### src/rtl/soc_bus_fabric.sv
// soc_bus_fabric: two-master, NUM_SLV-slave single-outstanding bus fabric.
// A round-robin arbiter grants one master, the address top nibble selects the
// slave, and a wait counter bounds how long a slave may stall before an error.
module soc_bus_fabric #(
    parameter int unsigned NUM_SLV    = 4,
    parameter int unsigned ADDR_WIDTH = 32,
    parameter int unsigned DATA_WIDTH = 32,
    parameter int unsigned TIMEOUT    = 255
) (
    input  logic                            clk,
    input  logic                            rst,
    input  logic [1:0]                      m_req,
    input  logic [2*(DATA_WIDTH/8)-1:0]     m_we,
    input  logic [2*ADDR_WIDTH-1:0]         m_addr,
    input  logic [2*DATA_WIDTH-1:0]         m_wdata,
    output logic [1:0]                      m_ack,
    output logic [1:0]                      m_err,
    output logic [DATA_WIDTH-1:0]           m_rdata,
    output logic [NUM_SLV-1:0]              s_req,
    output logic [DATA_WIDTH/8-1:0]         s_we,
    output logic [ADDR_WIDTH-1:0]           s_addr,
    output logic [DATA_WIDTH-1:0]           s_wdata,
    input  logic [NUM_SLV-1:0]              s_ack,
    input  logic [NUM_SLV*DATA_WIDTH-1:0]   s_rdata
);

    localparam int unsigned STRB_W    = DATA_WIDTH / 8;
    localparam int unsigned CNT_W     = $clog2(TIMEOUT + 1);
    localparam int unsigned IDX_W     = 4;
    localparam int unsigned IDX_CMP_W = IDX_W + 1;

    typedef enum logic [1:0] {
        IDLE = 2'd0,
        BUSY = 2'd1,
        RESP = 2'd2
    } state_t;

    typedef struct packed {
        logic [STRB_W-1:0]     we;
        logic [ADDR_WIDTH-1:0] addr;
        logic [DATA_WIDTH-1:0] wdata;
    } txn_t;

    state_t                state_q, state_d;
    logic                  rr_q, rr_d;        // master granted most recently
    logic                  gnt_q, gnt_d;      // master owning the current transaction
    logic [IDX_W-1:0]      sel_q, sel_d;
    logic [CNT_W-1:0]      cnt_q, cnt_d;
    txn_t                  txn_q, txn_d;
    logic [NUM_SLV-1:0]    s_req_q, s_req_d;
    logic [1:0]            m_ack_q, m_ack_d;
    logic [1:0]            m_err_q, m_err_d;
    logic [DATA_WIDTH-1:0] m_rdata_q, m_rdata_d;

    logic                  arb_gnt;
    txn_t                  cand_txn;
    logic [IDX_W-1:0]      cand_idx;
    logic                  cand_unmapped;
    logic [NUM_SLV-1:0]    cand_onehot;
    logic                  sel_ack;
    logic [DATA_WIDTH-1:0] sel_rdata;
    logic [CNT_W-1:0]      cnt_inc;

    // Round-robin pick: on a tie the master not granted last wins.
    always_comb begin
        arb_gnt = (m_req == 2'b11) ? ~rr_q : m_req[1];
    end

    // Payload and slave decode of the candidate master.
    always_comb begin
        cand_txn.we    = arb_gnt ? m_we[STRB_W +: STRB_W]             : m_we[0 +: STRB_W];
        cand_txn.addr  = arb_gnt ? m_addr[ADDR_WIDTH +: ADDR_WIDTH]   : m_addr[0 +: ADDR_WIDTH];
        cand_txn.wdata = arb_gnt ? m_wdata[DATA_WIDTH +: DATA_WIDTH]  : m_wdata[0 +: DATA_WIDTH];
        cand_idx       = cand_txn.addr[ADDR_WIDTH-1 -: IDX_W];
        cand_unmapped  = ({1'b0, cand_idx} >= IDX_CMP_W'(NUM_SLV));
        cand_onehot    = '0;
        for (int i = 0; i < NUM_SLV; i++) begin
            cand_onehot[i] = (cand_idx == IDX_W'(i));
        end
    end

    // Ack and read data of the selected slave only; other slaves are ignored.
    always_comb begin
        sel_ack   = 1'b0;
        sel_rdata = '0;
        for (int i = 0; i < NUM_SLV; i++) begin
            if (sel_q == IDX_W'(i)) begin
                sel_ack   = s_ack[i];
                sel_rdata = s_rdata[i*DATA_WIDTH +: DATA_WIDTH];
            end
        end
    end

    assign cnt_inc = cnt_q + CNT_W'(1);

    // Next-state and registered-output logic for IDLE/BUSY/RESP.
    always_comb begin
        state_d   = state_q;
        rr_d      = rr_q;
        gnt_d     = gnt_q;
        sel_d     = sel_q;
        cnt_d     = cnt_q;
        txn_d     = txn_q;
        s_req_d   = s_req_q;
        m_ack_d   = '0;
        m_err_d   = '0;
        m_rdata_d = m_rdata_q;

        case (state_q)
            IDLE: begin
                if (|m_req) begin
                    gnt_d = arb_gnt;
                    txn_d = cand_txn;
                    sel_d = cand_idx;
                    cnt_d = '0;
                    if (cand_unmapped) begin
                        state_d          = RESP;
                        m_ack_d[arb_gnt] = 1'b1;
                        m_err_d[arb_gnt] = 1'b1;
                        m_rdata_d        = '0;
                    end else begin
                        state_d = BUSY;
                        s_req_d = cand_onehot;
                    end
                end
            end
            BUSY: begin
                if (sel_ack) begin
                    state_d        = RESP;
                    s_req_d        = '0;
                    m_ack_d[gnt_q] = 1'b1;
                    m_rdata_d      = (|txn_q.we) ? '0 : sel_rdata;
                end else if (cnt_inc == CNT_W'(TIMEOUT)) begin
                    state_d        = RESP;
                    cnt_d          = cnt_inc;
                    s_req_d        = '0;
                    m_ack_d[gnt_q] = 1'b1;
                    m_err_d[gnt_q] = 1'b1;
                    m_rdata_d      = '0;
                end else begin
                    cnt_d = cnt_inc;
                end
            end
            RESP: begin
                state_d = IDLE;
                rr_d    = gnt_q;
            end
            default: begin
                state_d = IDLE;
            end
        endcase
    end

    // State and output registers with synchronous reset.
    always_ff @(posedge clk) begin
        if (rst) begin
            state_q   <= IDLE;
            rr_q      <= 1'b1;
            gnt_q     <= 1'b0;
            sel_q     <= '0;
            cnt_q     <= '0;
            txn_q     <= '0;
            s_req_q   <= '0;
            m_ack_q   <= '0;
            m_err_q   <= '0;
            m_rdata_q <= '0;
        end else begin
            state_q   <= state_d;
            rr_q      <= rr_d;
            gnt_q     <= gnt_d;
            sel_q     <= sel_d;
            cnt_q     <= cnt_d;
            txn_q     <= txn_d;
            s_req_q   <= s_req_d;
            m_ack_q   <= m_ack_d;
            m_err_q   <= m_err_d;
            m_rdata_q <= m_rdata_d;
        end
    end

    assign m_ack   = m_ack_q;
    assign m_err   = m_err_q;
    assign m_rdata = m_rdata_q;
    assign s_req   = s_req_q;
    assign s_we    = txn_q.we;
    assign s_addr  = txn_q.addr;
    assign s_wdata = txn_q.wdata;

endmodule

### config.mk
export PLATFORM = asap7
export DESIGN_NAME = soc_bus_fabric
export DESIGN_NICKNAME = d
export VERILOG_FILES = /design/src/rtl/soc_bus_fabric.sv
export SDC_FILE = /design/constraint.sdc
export NUM_CORES = 1
export LEC_CHECK = 0
export ABC_CLOCK_PERIOD_IN_PS = 260
export BUFFER_PORTS_ARGS = -buffer_cell BUFx4_ASAP7_75t_R
export CAP_MARGIN = 15
export CORE_ASPECT_RATIO = 0.5
export CORE_MARGIN = 2.5
export CORE_UTILIZATION = 47
export CORNER = BC
export CTS_CLUSTER_DIAMETER = 50
export DETAILED_ROUTE_END_ITERATION = 10
export PLACE_DENSITY = 0.82
export SYNTH_ARGS = -nofsm -noshare
export SYNTH_HDL_FRONTEND = slang
export SYNTH_SLANG_ARGS = --single-unit
### constraint.sdc
# times in ps, capacitances in fF
create_clock -name clk -period 260 [get_ports clk]
set_input_delay 0 -clock clk [delete_from_list [all_inputs] [get_ports clk]]
set_output_delay 0 -clock clk [all_outputs]
set_load 5 [all_outputs]
### Word-level counts from Yosys, hierarchy flattened

Index checks and enable logic that the tools add are counted.

* input bits: 272
* output and inout port bits: 108
* logic and storage cells: 89
* bits in registers: 124

* add/sub/neg operators: 1
* order comparisons: 5
* muxes and demuxes: 42
* bitwise operators: 1
* equal/unequal tests: 15
* reductions and logical operators: 13

Operator list (number)
* $mux 32: 11
* $pmux 32 s2: 1
* $mux 4: 5
* $mux 2: 9
* $eq 4x2->1 const B: 4
* $mux 8: 2
* $pmux 8 s2: 1
* $pmux 2 s2: 3
* $add 8x1->8 const B: 1
* $eq 4x1->1 const B: 2
* $eq 8x8->1 const B: 1
* $logic_not 4->1: 2
* $ne 2x2->1 const B: 4
* $pmux 4 s2: 1
* $reduce_and 4->1: 2
* $mux 1: 7
* $eq 2x2->1 const B: 2
* $ge 4x3->1 const B: 1
* $lt 1x2->1 const B: 2
* $reduce_and 2->1: 2
* $reduce_or 4->1: 1
* $ne 3x3->1 const B: 1
* $reduce_and 3->1: 1
* $demux 1 s1: 2
* other kinds (7): 9

### Depth between registers and ports, before layout

Gate-level depths: netlist of run 1.

* depth after elaboration: 9
* mapped depth: 8
* depth with buffers taken out: 6

### Least setup slack after synthesis of run 1

OpenSTA, ideal clock, no wires.

* path type: reg2reg
* from: reg cnt_q[2]
* to: reg m_rdata_q[14] (netlist: m_rdata[14])
* buffers on the path: 1
* required time: 250.8 ps
* stages on the path, launching flop included: 7
* setup slack: 38.8 ps
* data arrival time: 212.0 ps
* path through: DFFHQNx1 -> OR4x1 -> OR5x1 -> AO32x2 -> OR2x6 -> BUFx6f -> AO32x1

* cells in the longest elaborated chain, start to end: 4

RTL lines
* start, declared: RTL line 48 `logic [CNT_W-1:0] cnt_q, cnt_d;`
* start signal, assigned: RTL line 172 `cnt_q <= cnt_d;`
* $add 8x1->8: RTL line 94 `assign cnt_inc = cnt_q + CNT_W'(1);`
* $eq 8x8->1: RTL line 133 `end else if (cnt_inc == CNT_W'(TIMEOUT)) begin`
* $ne 3x3->1 (no line)
* $reduce_and 4->1 (no line)
* end signal, assigned: RTL line 177 `m_rdata_q <= m_rdata_d;`
* end, declared: RTL line 53 `logic [DATA_WIDTH-1:0] m_rdata_q, m_rdata_d;`

Every way passes these cells.
A chain may end at the register's enable or synchronous reset.

### Final worst setup path of run 1

* from: reg state_q[0]
* to: reg m_rdata_q[25] (netlist: m_rdata[25])

* cells in the longest elaborated chain, start to end: 3

RTL lines
* start, declared: RTL line 44 `state_t state_q, state_d;`
* start signal, assigned: RTL line 168 `state_q <= state_d;`
* $eq 2x1->1 / $logic_not 2->1 (equally long branches): RTL line 109 `case (state_q)`
* $ne 3x3->1 (no line), or another cell as far along
* $reduce_and 4->1 (no line)

Several ways; a longest one is shown, not always the timed one.

==> results of run 1 <==
-- stage by stage --
step                      TNS [ps]  setup WS (ps)
after floorplan                  0          38.82
after global placement           0          28.72
after detailed placement         0          23.56
after CTS                        0          12.61
after global routing        -178.5         -9.550
final                       -138.2         -11.64
-- critical path: stages, from the launching register on --
cell and delay [ps]:
DFFHQNx1_ASAP7_75t_R 47, INVx1_ASAP7_75t_R 31, NAND2x2_ASAP7_75t_R 26, AOI221x1_ASAP7_75t_R 30, AO32x2_ASAP7_75t_R 47, OR2x6_ASAP7_75t_R 30
AO32x1_ASAP7_75t_R 30, BUFx2_ASAP7_75t_R 14
-- synthesized netlist by cell type, types with 2 or more instances --
library cell          count  area, um2
AND3x1_ASAP7_75t_R        6     0.5249
INVx1_ASAP7_75t_R       116      5.074
AO222x2_ASAP7_75t_R      64      11.20
BUFx2_ASAP7_75t_R        52      3.791
AOI21x1_ASAP7_75t_R       3     0.3499
OR4x1_ASAP7_75t_R         4     0.4082
OR2x2_ASAP7_75t_R         4     0.3499
OA21x2_ASAP7_75t_R        9     0.9185
AO21x1_ASAP7_75t_R       85      7.436
XOR2x2_ASAP7_75t_R        3     0.4811
OAI21x1_ASAP7_75t_R       9      1.050
AO221x1_ASAP7_75t_R       9      1.312
OA211x2_ASAP7_75t_R       7     0.8165
BUFx6f_ASAP7_75t_R        4     0.5832
AND4x1_ASAP7_75t_R        6     0.6124
DFFHQNx1_ASAP7_75t_R    120      34.99
AO32x1_ASAP7_75t_R       32      3.732
AO22x1_ASAP7_75t_R        9      1.181
NOR2x1_ASAP7_75t_R        8     0.6998
AND2x2_ASAP7_75t_R      143      12.51
INVx2_ASAP7_75t_R         2     0.1166
OR3x1_ASAP7_75t_R        11     0.9623
NAND2x1_ASAP7_75t_R       3     0.2624
-- logic make-up (layout without fill, tap and decap cells) --
| kind of cell | Yosys count | count (layout) | share of synthesized area |
|---|---|---|---|
| DFF | 120 | 120 | 0.3852 |
| xor gates and xnor gates | 3 | 3 | 0.005297 |
| AOI/OAI and AO/OA | 232 | 232 | 0.3165 |
| and+or+nand+nor | 190 | 190 | 0.1876 |
| buffers and inverters | 174 | 1035 | 0.1053 |
-- layout make-up --
type                    instances  area, um2  share of cell area
clock buffers                  20      4.039             0.02382
well taps                      70      2.041             0.01204
flip-flops and latches        120      34.99              0.2064
clock inverters                12      1.094            0.006449
inverters                     118      5.205             0.03070
multi-input cells             425      46.28              0.2729
repair buffers                885      75.92              0.4477
-- path summary, 6_finish.rpt --
kind | startpoint | to | slack [ps] | depth (start not counted)
worst min-delay path | s_rdata[60] | m_rdata[28]$_SDFFE_PP0P_ | 0.5 | 5
worst max-delay path | state_q[0]$_SDFFE_PP0P_ | m_rdata[25]$_SDFFE_PP0P_ | -12 | 7
worst max register to register | state_q[0]$_SDFFE_PP0P_ | m_rdata[25]$_SDFFE_PP0P_ | -12 | 7
worst min register to register | m_rdata[1]$_SDFFE_PP0P_ | m_rdata[1]$_SDFFE_PP0P_ | 46 | 2
-- power by group --
part	internal (mW)	switching (mW)
sequential	0.783	0.0313
clock	0.462	0.360
combinational	0.692	0.509
-- metal layers --
layer	track usage	vias up	routed length, um
M1	-	4262	-
M2	0.2125	6331	1256
M3	0.2347	1650	2413
M4	0.07049	459	872
M5	0.1128	19	660
M6	0	6	12
M7	0	-	0
-- flip-flops by register name, indices dropped and copies added, names as in the netlist, 2 cells and up --
register / flops
cnt_q: 8
m_ack: 2
m_err: 2
m_rdata: 32
s_addr: 28
s_req: 4
s_wdata: 32
s_we: 4
sel_q: 4
state_q: 2
==> impl_summary.log, run 1 <==
INFO  metric outcome = finished with violations
INFO  metric violated_checks = negative setup slack
INFO  metric drt_first_iter_violations = 438
INFO  metric cp_class = register to register
INFO  metric cts_bufs_inserted = 17
INFO  metric first_global_vias = just under 10000
INFO  metric synth_warnings = 1
INFO  metric setup_viol = 37
INFO  metric avgRoutedWirePerCell = 3.161 um
INFO  metric cellPowerDensity = between 15000 and 20000 nW/um2
INFO  metric num_vias = around 13000
INFO  metric cell_count_after_synthesis = a little over 700
INFO  metric chipHeight = 14.83 um
INFO  metric timing.critical_path.arrival = approximately 330 ps
INFO  metric utilization = 0.9154
INFO  metric setup_slack = -11.64 ps
INFO  metric drv.max_cap_violation_count = 0
INFO  metric finish.instance_area = between 150 and 200 um2
INFO  metric top_level_ports = 380
INFO  metric synthesis.area = 90.83 um2
INFO  metric cp-start-kind = register
INFO  metric tightest_slew = between 90 and 100 ps
INFO  metric worstHoldPathType = primary input to register
INFO  metric timing.final.hold_violations = 0
INFO  metric drc = 0
INFO  metric postSynth.topFlopCell = DFFHQNx1_ASAP7_75t_R
INFO  metric clock_sinks = 120
INFO  metric fmax = approximately 3.7 GHz
INFO  metric start_util = 0.4904
INFO  metric report.final.slew_viol_count = 0
INFO  metric fp.coreArea = about 190 um2
INFO  metric worst_path_clk_slew = between 10 and 15 ps
INFO  metric worstSkewPairLatency = 62 ps
INFO  metric drt_pass1_iterations = 6
INFO  metric finish.net_count = approximately 1800
INFO  metric final.setup_skew = 3.779 ps
INFO  metric std_cell_rows = 35
INFO  metric mostFrequentLayoutCells = BUFx2_ASAP7_75t_R, BUFx4_ASAP7_75t_R, AND2x2_ASAP7_75t_R
INFO  metric detail-route-antenna-nets = 0
INFO  metric cts_tree = built
INFO  metric post-place-cells = ~1100
INFO  metric syn_area_per_cell = 0.1263 um2
INFO  metric power_after_layout = 2.839 mW
INFO  metric post-cts-setup-buffers = 0
INFO  metric postCtsHoldBufs = ~230
INFO  metric clk_path_buf_depth = 2
INFO  metric share_of_cells_above_drive_strength_1 = 0.7304
INFO  metric power_leakage = 112.9 nW
INFO  metric track_usage = 0.1267
INFO  metric global_route_wire_length_before_repair = approximately 5800 um
INFO  metric routed_wire_length = approximately 5200 um
INFO  metric die_width = between 20 and 25 um
INFO  metric grt_start_max_net_pins = 44
INFO  metric max-vdd-ir-drop = between 7000 and 8000 uV
INFO  metric detailed_place.area = ~130 um2
INFO  metric numPortBuffers = 379
INFO  metric diode_insertion_count_for_antenna_repair = 0
INFO  metric slew_headroom = 0.6951
INFO  metric post_layout_nonfiller_instances = about 1700
INFO  metric n_fill_cell = approximately 430
INFO  metric place.detailed.hpwl = around 2800 um
INFO  metric globalplace.congestion = between 0.5 and 0.6
INFO  metric required = between 300 and 400 ps
INFO  metric fin_hold_ws = approximately 0.52 ps
INFO  metric fin_crit_sh = 1.045
INFO  metric synthToLayoutAreaGrowth = 86.68%
INFO  metric timing.critical_path.to_type = register
INFO  metric htreeDepth = 4
INFO  metric synth.yosys.seq_area_share = 0.3852
INFO  metric yosys_register_bits = 120
INFO  metric number_of_nets_in_the_synthesized_netlist = 991
INFO  metric grt_remaining_overflow = 0
INFO  metric routed_via_density = ~7.7
INFO  metric final_min_period = between 200 and 300 ps
INFO  metric critical_path_maximum_fanout = 33
INFO  metric synth.lib_cells_used.distinct = 33
INFO  metric cts-resized-gates = 0
INFO  metric cts-root-buf = BUFx4_ASAP7_75t_R
INFO  metric die_area = 365.7 um2
INFO  metric synth_async_sr_flop_share = 0
INFO  metric leading_cell_type_in_the_layout_fill_and_taps_excluded = BUFx2_ASAP7_75t_R
(Power assumes the default switching activity.)
==> inputs of run 2 (changes only) <==
--- a/config.mk
+++ b/config.mk
@@ -5,7 +5,7 @@
 export SDC_FILE = /design/constraint.sdc
 export NUM_CORES = 1
 export LEC_CHECK = 0
-export ABC_CLOCK_PERIOD_IN_PS = 260
+export ABC_CLOCK_PERIOD_IN_PS = 265
 export BUFFER_PORTS_ARGS = -buffer_cell BUFx4_ASAP7_75t_R
 export CAP_MARGIN = 15
 export CORE_ASPECT_RATIO = 0.5
==> constraint.sdc (replaced) <==
# times in ps, capacitances in fF
create_clock -name clk -period 265 [get_ports clk]
set_input_delay 0 -clock clk [delete_from_list [all_inputs] [get_ports clk]]
set_output_delay 0 -clock clk [all_outputs]
set_load 5 [all_outputs]
==> run 2 against run 1 <==
The run ends with negative hold slack unresolved. Critical path depth unchanged. Critical path type unchanged. Worst hold slack got worse by 2.0 ps. Sequential cell count unchanged. Worst setup slack improved by 12 ps. Clock power about the same. Sequential power decreased by 2%. Largest power group unchanged. Fmax increased by 2.8%. Utilization increased by 0.59 points.
==> impl_summary.log, run 2 (same netlist as run 1, synthesis figures left out) <==
INFO  metric worstHoldPathType = primary input to register
INFO  metric outcome = finished with violations
INFO  metric first_global_vias = 9531 (-1.2%)
INFO  metric chipHeight = 14.83 um (unchanged)
INFO  metric post-place-cells = 1125 (+0.089%)
INFO  metric max-vdd-ir-drop = 7305 uV (-6.4%)
INFO  metric timing.critical_path.arrival = 323 ps (-5 ps)
INFO  metric setup_viol = 0 (-100%)
INFO  metric drt_first_iter_violations = 417 (-4.8%)
INFO  metric avgRoutedWirePerCell = 3.124 um (-1.2%)
INFO  metric num_vias = 12440 (-2.3%)
INFO  metric worst_path_clk_slew = 14 ps (+2 ps)
INFO  metric share_of_cells_above_drive_strength_1 = 0.7311 (about the same)
INFO  metric detailed_place.area = 128.6 um2 (+0.11%)
INFO  metric final_min_period = 264.2 ps (-7.419 ps)
INFO  metric fin_crit_sh = 0.9971 (-0.04771)
INFO  metric cp_class = register to register
INFO  metric cts_bufs_inserted = 17 (unchanged)
INFO  metric timing.final.hold_violations = 1 (+1)
INFO  metric tightest_slew = 124.5 ps (+26.94 ps)
INFO  metric finish.instance_area = 170.7 um2 (+0.65%)
INFO  metric critical_path_maximum_fanout = 33 (unchanged)
INFO  metric report.final.slew_viol_count = 0 (unchanged)
INFO  metric post-cts-setup-buffers = 0 (unchanged)
INFO  metric clk_path_buf_depth = 2 (unchanged)
INFO  metric utilization = 0.9213 (+0.005903)
INFO  metric cts-resized-gates = 0 (unchanged)
INFO  metric slew_headroom = 0.6109 (-0.08418)
INFO  metric postCtsHoldBufs = 232 (unchanged)
INFO  metric worstSkewPairLatency = 63 ps (+2 ps)
INFO  metric numPortBuffers = 379 (unchanged)
INFO  metric synthToLayoutAreaGrowth = 87.88%
INFO  metric place.detailed.hpwl = 2811 um (-0.76%)
INFO  metric finish.net_count = 1843 (+0.22%)
INFO  metric final.setup_skew = 4.895 ps (+1.116 ps)
INFO  metric die_area = 365.7 um2 (unchanged)
INFO  metric cts_tree = built
INFO  metric routed_via_density = 7.518 (-2.5%)
INFO  metric violated_checks = negative hold slack
INFO  metric mostFrequentLayoutCells = BUFx2_ASAP7_75t_R, BUFx4_ASAP7_75t_R, AND2x2_ASAP7_75t_R
INFO  metric required = 323 ps (+8 ps)
INFO  metric cts-root-buf = BUFx4_ASAP7_75t_R
INFO  metric drc = 0 (unchanged)
INFO  metric post_layout_nonfiller_instances = 1654 (+0.24%)
INFO  metric grt_remaining_overflow = 0 (unchanged)
INFO  metric leading_cell_type_in_the_layout_fill_and_taps_excluded = BUFx2_ASAP7_75t_R
INFO  metric cp-start-kind = register
INFO  metric fmax = 3.785 GHz (+2.8%)
INFO  metric fp.coreArea = 185.2 um2 (unchanged)
INFO  metric clock_sinks = 120 (unchanged)
INFO  metric track_usage = 0.1261 (-0.0005933)
INFO  metric timing.critical_path.to_type = register
INFO  metric grt_start_max_net_pins = 54 (+23%)
INFO  metric fin_hold_ws = -1.492 ps (-2.008 ps)
INFO  metric power_leakage = 113.3 nW (+0.37%)
INFO  metric diode_insertion_count_for_antenna_repair = 0 (unchanged)
INFO  metric top_level_ports = 380 (unchanged)
INFO  metric cellPowerDensity = 16420 nW/um2 (-1.9%)
INFO  metric globalplace.congestion = 0.5594 (-0.50%)
INFO  metric htreeDepth = 4 (unchanged)
INFO  metric routed_wire_length = 5167 um (-0.92%)
INFO  metric detail-route-antenna-nets = 0 (unchanged)
INFO  metric finalSetupTns = 0 ps (+138.2 ps)
INFO  metric global_route_wire_length_before_repair = 5735 um (-0.42%)
INFO  metric die_width = 24.66 um (unchanged)
INFO  metric drv.max_cap_violation_count = 0 (unchanged)
INFO  metric drt_pass1_iterations = 4 (-2)
INFO  metric start_util = 0.4904 (unchanged)
INFO  metric std_cell_rows = 35 (unchanged)
-- run 2: cell types whose count changed in the layout (fill, tap and decap cells not counted), sizes merged --
cell,previous run,this run
CKINVDC,0,3
INV,130,128
BUF,905,908
-- run 2: worst max-delay path, stage by stage (launching register included) --
cell,delay (ps)
DFFHQNx1_ASAP7_75t_R,46
INVx1_ASAP7_75t_R,28
NAND2x2_ASAP7_75t_R,25
AOI221x1_ASAP7_75t_R,29
AO32x2_ASAP7_75t_R,46
OR2x6_ASAP7_75t_R,31
AO32x1_ASAP7_75t_R,30
BUFx2_ASAP7_75t_R,16
-- run 2: worst paths after layout --
path                                start  cells after the start  slack [ps]                  endpoint
setup reg to reg  state_q[0]$_SDFFE_PP0P_                      7         0.8   m_rdata[2]$_SDFFE_PP0P_
hold reg to reg   m_rdata[0]$_SDFFE_PP0P_                      2          46   m_rdata[0]$_SDFFE_PP0P_
hold / removal                m_wdata[57]                      5          -1  s_wdata[25]$_SDFFE_PP0P_
setup / recovery  state_q[0]$_SDFFE_PP0P_                      7         0.8   m_rdata[2]$_SDFFE_PP0P_
-- run 2: power breakdown --
group	internal [mW]	switching, mW
combinational	0.682	0.497
sequential	0.768	0.0304
clock	0.453	0.371
-- run 2: layer usage --
metal	part of all wire	track usage	wire length (um)
M2	0.25	0.2100	1270
M5	0.13	0.1064	688
M3	0.46	0.2361	2372
M6	0	0	0
M4	0.16	0.07424	835
M7	0	0	0
-- run 2: layout make-up --
| cell class | instances | area, um2 |
|---|---|---|
| clock buffer | 19 | 3.922 |
| inverter | 118 | 5.205 |
| sequential | 120 | 34.99 |
| tap | 70 | 2.041 |
| clock inverter | 13 | 1.939 |
| multi-input combinational | 425 | 46.28 |
| fill | 401 | 14.58 |
| timing repair buffer | 889 | 76.28 |
-- run 2: stage by stage --
step / setup slack, ps / hold WS, ps / total power, mW
2_1_floorplan: 43.82 / -4.735 / 1.381
3_3_place_gp: 34.39 / 17.70 / 1.646
3_5_place_dp: 27.43 / 17.62 / 1.650
4_1_cts: 19.56 / -26.70 / 2.563
5_1_grt: -1.283 / -2.662 / 2.842
6_report: 0.7777 / -1.492 / 2.802
==> inputs of run 3 (changes only) <==
--- a/config.mk
+++ b/config.mk
@@ -5,11 +5,11 @@
 export SDC_FILE = /design/constraint.sdc
 export NUM_CORES = 1
 export LEC_CHECK = 0
-export ABC_CLOCK_PERIOD_IN_PS = 265
+export ABC_CLOCK_PERIOD_IN_PS = 250
 export BUFFER_PORTS_ARGS = -buffer_cell BUFx4_ASAP7_75t_R
 export CAP_MARGIN = 15
 export CORE_ASPECT_RATIO = 0.5
-export CORE_MARGIN = 2.5
+export CORE_MARGIN = 2
 export CORE_UTILIZATION = 47
 export CORNER = BC
 export CTS_CLUSTER_DIAMETER = 50
==> constraint.sdc (replaced) <==
# times in ps, capacitances in fF
create_clock -name clk -period 250 [get_ports clk]
set_input_delay 0 -clock clk [delete_from_list [all_inputs] [get_ports clk]]
set_output_delay 0 -clock clk [all_outputs]
set_load 5 [all_outputs]
==> run 3 against run 2 <==
The flow finishes with violations (negative hold slack, negative setup slack). Via count rose by 0.47%. First-iteration DRC count down 7.2%. Utilization is 0.17 points higher. Global-route usage is 0.88 points higher. Fmax up 2.8%. Clock power rose by 24%. Routed wire length decreased by 3.8%. Critical endpoint is now m_rdata[25]$_SDFFE_PP0P_.
==> impl_summary.log, run 3 (same netlist as run 1, synthesis figures left out) <==
INFO  metric setup_viol = 11 (+11)
INFO  metric mostFrequentLayoutCells = BUFx2_ASAP7_75t_R, BUFx4_ASAP7_75t_R, AND2x2_ASAP7_75t_R
INFO  metric worst_path_clk_slew = 16 ps (+3 ps)
INFO  metric timing.critical_path.to_type = register
INFO  metric gr-usage-m4 = 0.07576 (+0.001521)
INFO  metric timing.critical_path.slowest_cell_delay = 50 ps (+4 ps)
INFO  metric tightest_slew = 151.8 ps (+27.27 ps)
INFO  metric routed_wire_length = 4972 um (-3.8%)
INFO  metric globalRoutem2Util = 0.2404 (+0.03040)
INFO  metric detailed_place.area = 128.6 um2 (about the same)
INFO  metric routed_via_density = 7.553 (+0.47%)
INFO  metric die_width = 23.66 um (-4.1%)
INFO  metric power.net_switching = 0.9258 mW (+3.0%)
INFO  metric slowest_stage = DFFHQNx1_ASAP7_75t_R
INFO  metric timing.final.hold_violations = 1 (unchanged)
INFO  metric final_min_period = 256.9 ps (-7.284 ps)
INFO  metric drc = 0 (unchanged)
INFO  metric cts_bufs_inserted = 17 (unchanged)
INFO  metric std_cell_rows = 35 (unchanged)
INFO  metric report.final.slew_viol_count = 0 (unchanged)
INFO  metric violated_checks = negative hold slack, negative setup slack
INFO  metric fin_crit_sh = 1.028 (+0.03069)
INFO  metric outcome = finished with violations
INFO  metric detail-route-antenna-nets = 0 (unchanged)
INFO  metric n_fill_cell = 418 (+4.2%)
INFO  metric p_sw_frac = 0.2979 (-0.02285)
INFO  metric busiest_layer_in_global_routing = M3
INFO  metric setup.worst_path.start = state_q[0]$_SDFFE_PP0P_
INFO  metric finish.instance_area = 171.0 um2 (+0.19%)
INFO  metric numPortBuffers = 379 (unchanged)
INFO  metric grt.m3_usage = 0.2641 (+0.02794)
INFO  metric m4_wirelength = 797 um (-4.6%)
INFO  metric grt_start_max_net_pins = 72 (+33%)
INFO  metric cp_class = register to register
INFO  metric start_util = 0.4904 (unchanged)
INFO  metric place.detailed.hpwl = 2575 um (-8.4%)
INFO  metric num_vias = 12490 (+0.47%)
INFO  metric fp.coreArea = 185.2 um2 (unchanged)
INFO  metric fmax = 3.892 GHz (+2.8%)
INFO  metric worstSkewPairLatency = 64 ps (about the same)
INFO  metric track_usage = 0.1349 (+0.008771)
INFO  metric avgRoutedWirePerCell = 3.006 um (-3.8%)
INFO  metric power_after_layout = 3.108 mW (+11%)
INFO  metric finalSetupTns = -41.12 ps (-41.12 ps)
INFO  metric first_global_vias = 9573 (+0.44%)
INFO  metric internal_power = 2.182 mW (+15%)
INFO  metric top_level_ports = 380 (unchanged)
INFO  metric required = 306 ps (-18 ps)
INFO  metric grt_remaining_overflow = 0 (unchanged)
INFO  metric drt_first_iter_violations = 387 (-7.2%)
INFO  metric hold_path.startpoint = m_addr[40]
INFO  metric m2Wirelength = 1277 um (+0.55%)
INFO  metric worstHoldPathType = primary input to register
INFO  metric max-vdd-ir-drop = 9614 uV (+32%)
INFO  metric share_clk_of_total_power = 0.327 (+0.033)
INFO  metric seqCellArea = 34.99 um2 (unchanged)
INFO  metric timing.rr.start = state_q[0]$_SDFFE_PP0P_
INFO  metric critical_path_maximum_fanout = 33 (unchanged)
INFO  metric setup_slack = -6.938 ps (-7.716 ps)
INFO  metric global_route_wire_length_before_repair = 5564 um (-3.0%)
INFO  metric cts-root-buf = BUFx4_ASAP7_75t_R
INFO  metric critPathBufInv = 2 (unchanged)
INFO  metric cts_tree = built
INFO  metric post-place-cells = 1127 (+0.18%)
INFO  metric fin_hold_ws = -0.5443 ps (+0.9475 ps)
INFO  metric power_leakage = 114.6 nW (+1.1%)
INFO  metric drv.max_cap_violation_count = 0 (unchanged)
INFO  metric cp-start-kind = register
INFO  metric htreeDepth = 4 (unchanged)
INFO  metric globalplace.congestion = 0.5797 (+3.6%)
INFO  metric leading_cell_type_in_the_layout_fill_and_taps_excluded = BUFx2_ASAP7_75t_R
INFO  metric post_layout_nonfiller_instances = 1654 (unchanged)
INFO  metric clock_sinks = 120 (unchanged)
INFO  metric timing.critical_path.arrival = 313 ps (-10 ps)
INFO  metric synthToLayoutAreaGrowth = 88.24%
INFO  metric place_ws = 16.24 ps (-11.20 ps)
INFO  metric m3_length = 2391 um (+0.80%)
INFO  metric pwr-share-comb = 0.401 (-0.020)
INFO  metric crit_path_cells = INVx2 > NAND2x2 > AOI221x1 > AO32x2 > OR2x6 > AO32x1 > BUFx2
INFO  metric die_area = 327.2 um2 (-11%)
INFO  metric cellPowerDensity = 18180 nW/um2 (+11%)
INFO  metric chipHeight = 13.83 um (-6.7%)
INFO  metric cpLargestDelayFamily = compound AO/OA/AOI/OAI gates
INFO  metric multi_input_area = 46.28 um2 (unchanged)
INFO  metric finish.net_count = 1843 (unchanged)
INFO  metric utilization = 0.9230 (+0.001731)
INFO  metric final.setup_skew = 6.345 ps (+1.450 ps)
INFO  metric share_of_cells_above_drive_strength_1 = 0.7317 (about the same)
INFO  metric clk_path_buf_depth = 2 (unchanged)
INFO  metric post-cts-setup-buffers = 0 (unchanged)
INFO  metric pwr-share-seq = 0.272 (-0.013)
INFO  metric slew_headroom = 0.5257 (-0.08523)
INFO  metric diode_insertion_count_for_antenna_repair = 0 (unchanged)
INFO  metric drt_pass1_iterations = 4 (unchanged)
-- run 3: cell types whose count changed in the layout (fill, tap and decap cells not counted), moves of 2 or more --
cell / change
BUFx6f_ASAP7_75t_R: -2
CKINVDCx5p33_ASAP7_75t_R: -3
BUFx24_ASAP7_75t_R: +3
BUFx3_ASAP7_75t_R: +4
-- run 3: per-layer routing --
| layer | vias to the layer above | share of wire |
|---|---|---|
| M7 | - | 0.0012 |
| M6 | 2 | 0.00040 |
| M5 | 4 | 0.10 |
| M4 | 428 | 0.16 |
| M3 | 1591 | 0.48 |
| M2 | 6198 | 0.26 |
| M1 | 4270 | - |
-- run 3: final timing paths --
| path | end | slack, ps | depth (start not counted) |
|---|---|---|---|
| hold reg to reg | m_rdata[3]$_SDFFE_PP0P_ | 46 | 2 |
| setup / recovery | m_rdata[25]$_SDFFE_PP0P_ | -7 | 7 |
| hold / removal | s_addr[8]$_SDFFE_PP0P_ | -0.5 | 5 |
| setup reg to reg | m_rdata[25]$_SDFFE_PP0P_ | -7 | 7 |
-- run 3: worst reg2reg max path, stage delays in order (launching register included) --
cell and delay (ps):
DFFHQNx1_ASAP7_75t_R 50, INVx2_ASAP7_75t_R 21, NAND2x2_ASAP7_75t_R 22, AOI221x1_ASAP7_75t_R 28
AO32x2_ASAP7_75t_R 46, OR2x6_ASAP7_75t_R 32, AO32x1_ASAP7_75t_R 34, BUFx2_ASAP7_75t_R 15
-- run 3: timing repair --
action / CTS / global route
hold buffers: 236 / 259
endpoints found under the setup margin: 0 / 9
endpoints found under the hold margin: 111 / 97
resized for setup: 0 / 1
-- run 3: layout make-up --
class                      instances  share of cell area
inverter                         118             0.03053
timing repair buffer             889              0.4456
multi-input combinational        425              0.2707
sequential                       120              0.2047
clock buffer                      23             0.03172
clock inverter                     9            0.004861
tap                               70             0.01194
-- run 3: power by group through the flow --
stage                     clock (mW)  sequential [mW]  combinational [mW]
after CTS                      0.996            0.840                1.03
after floorplan                    0            0.856               0.608
after global placement             0            0.860               0.880
after detailed placement           0            0.860               0.884
final                           1.02            0.846                1.25
after global routing            1.03            0.847                1.27
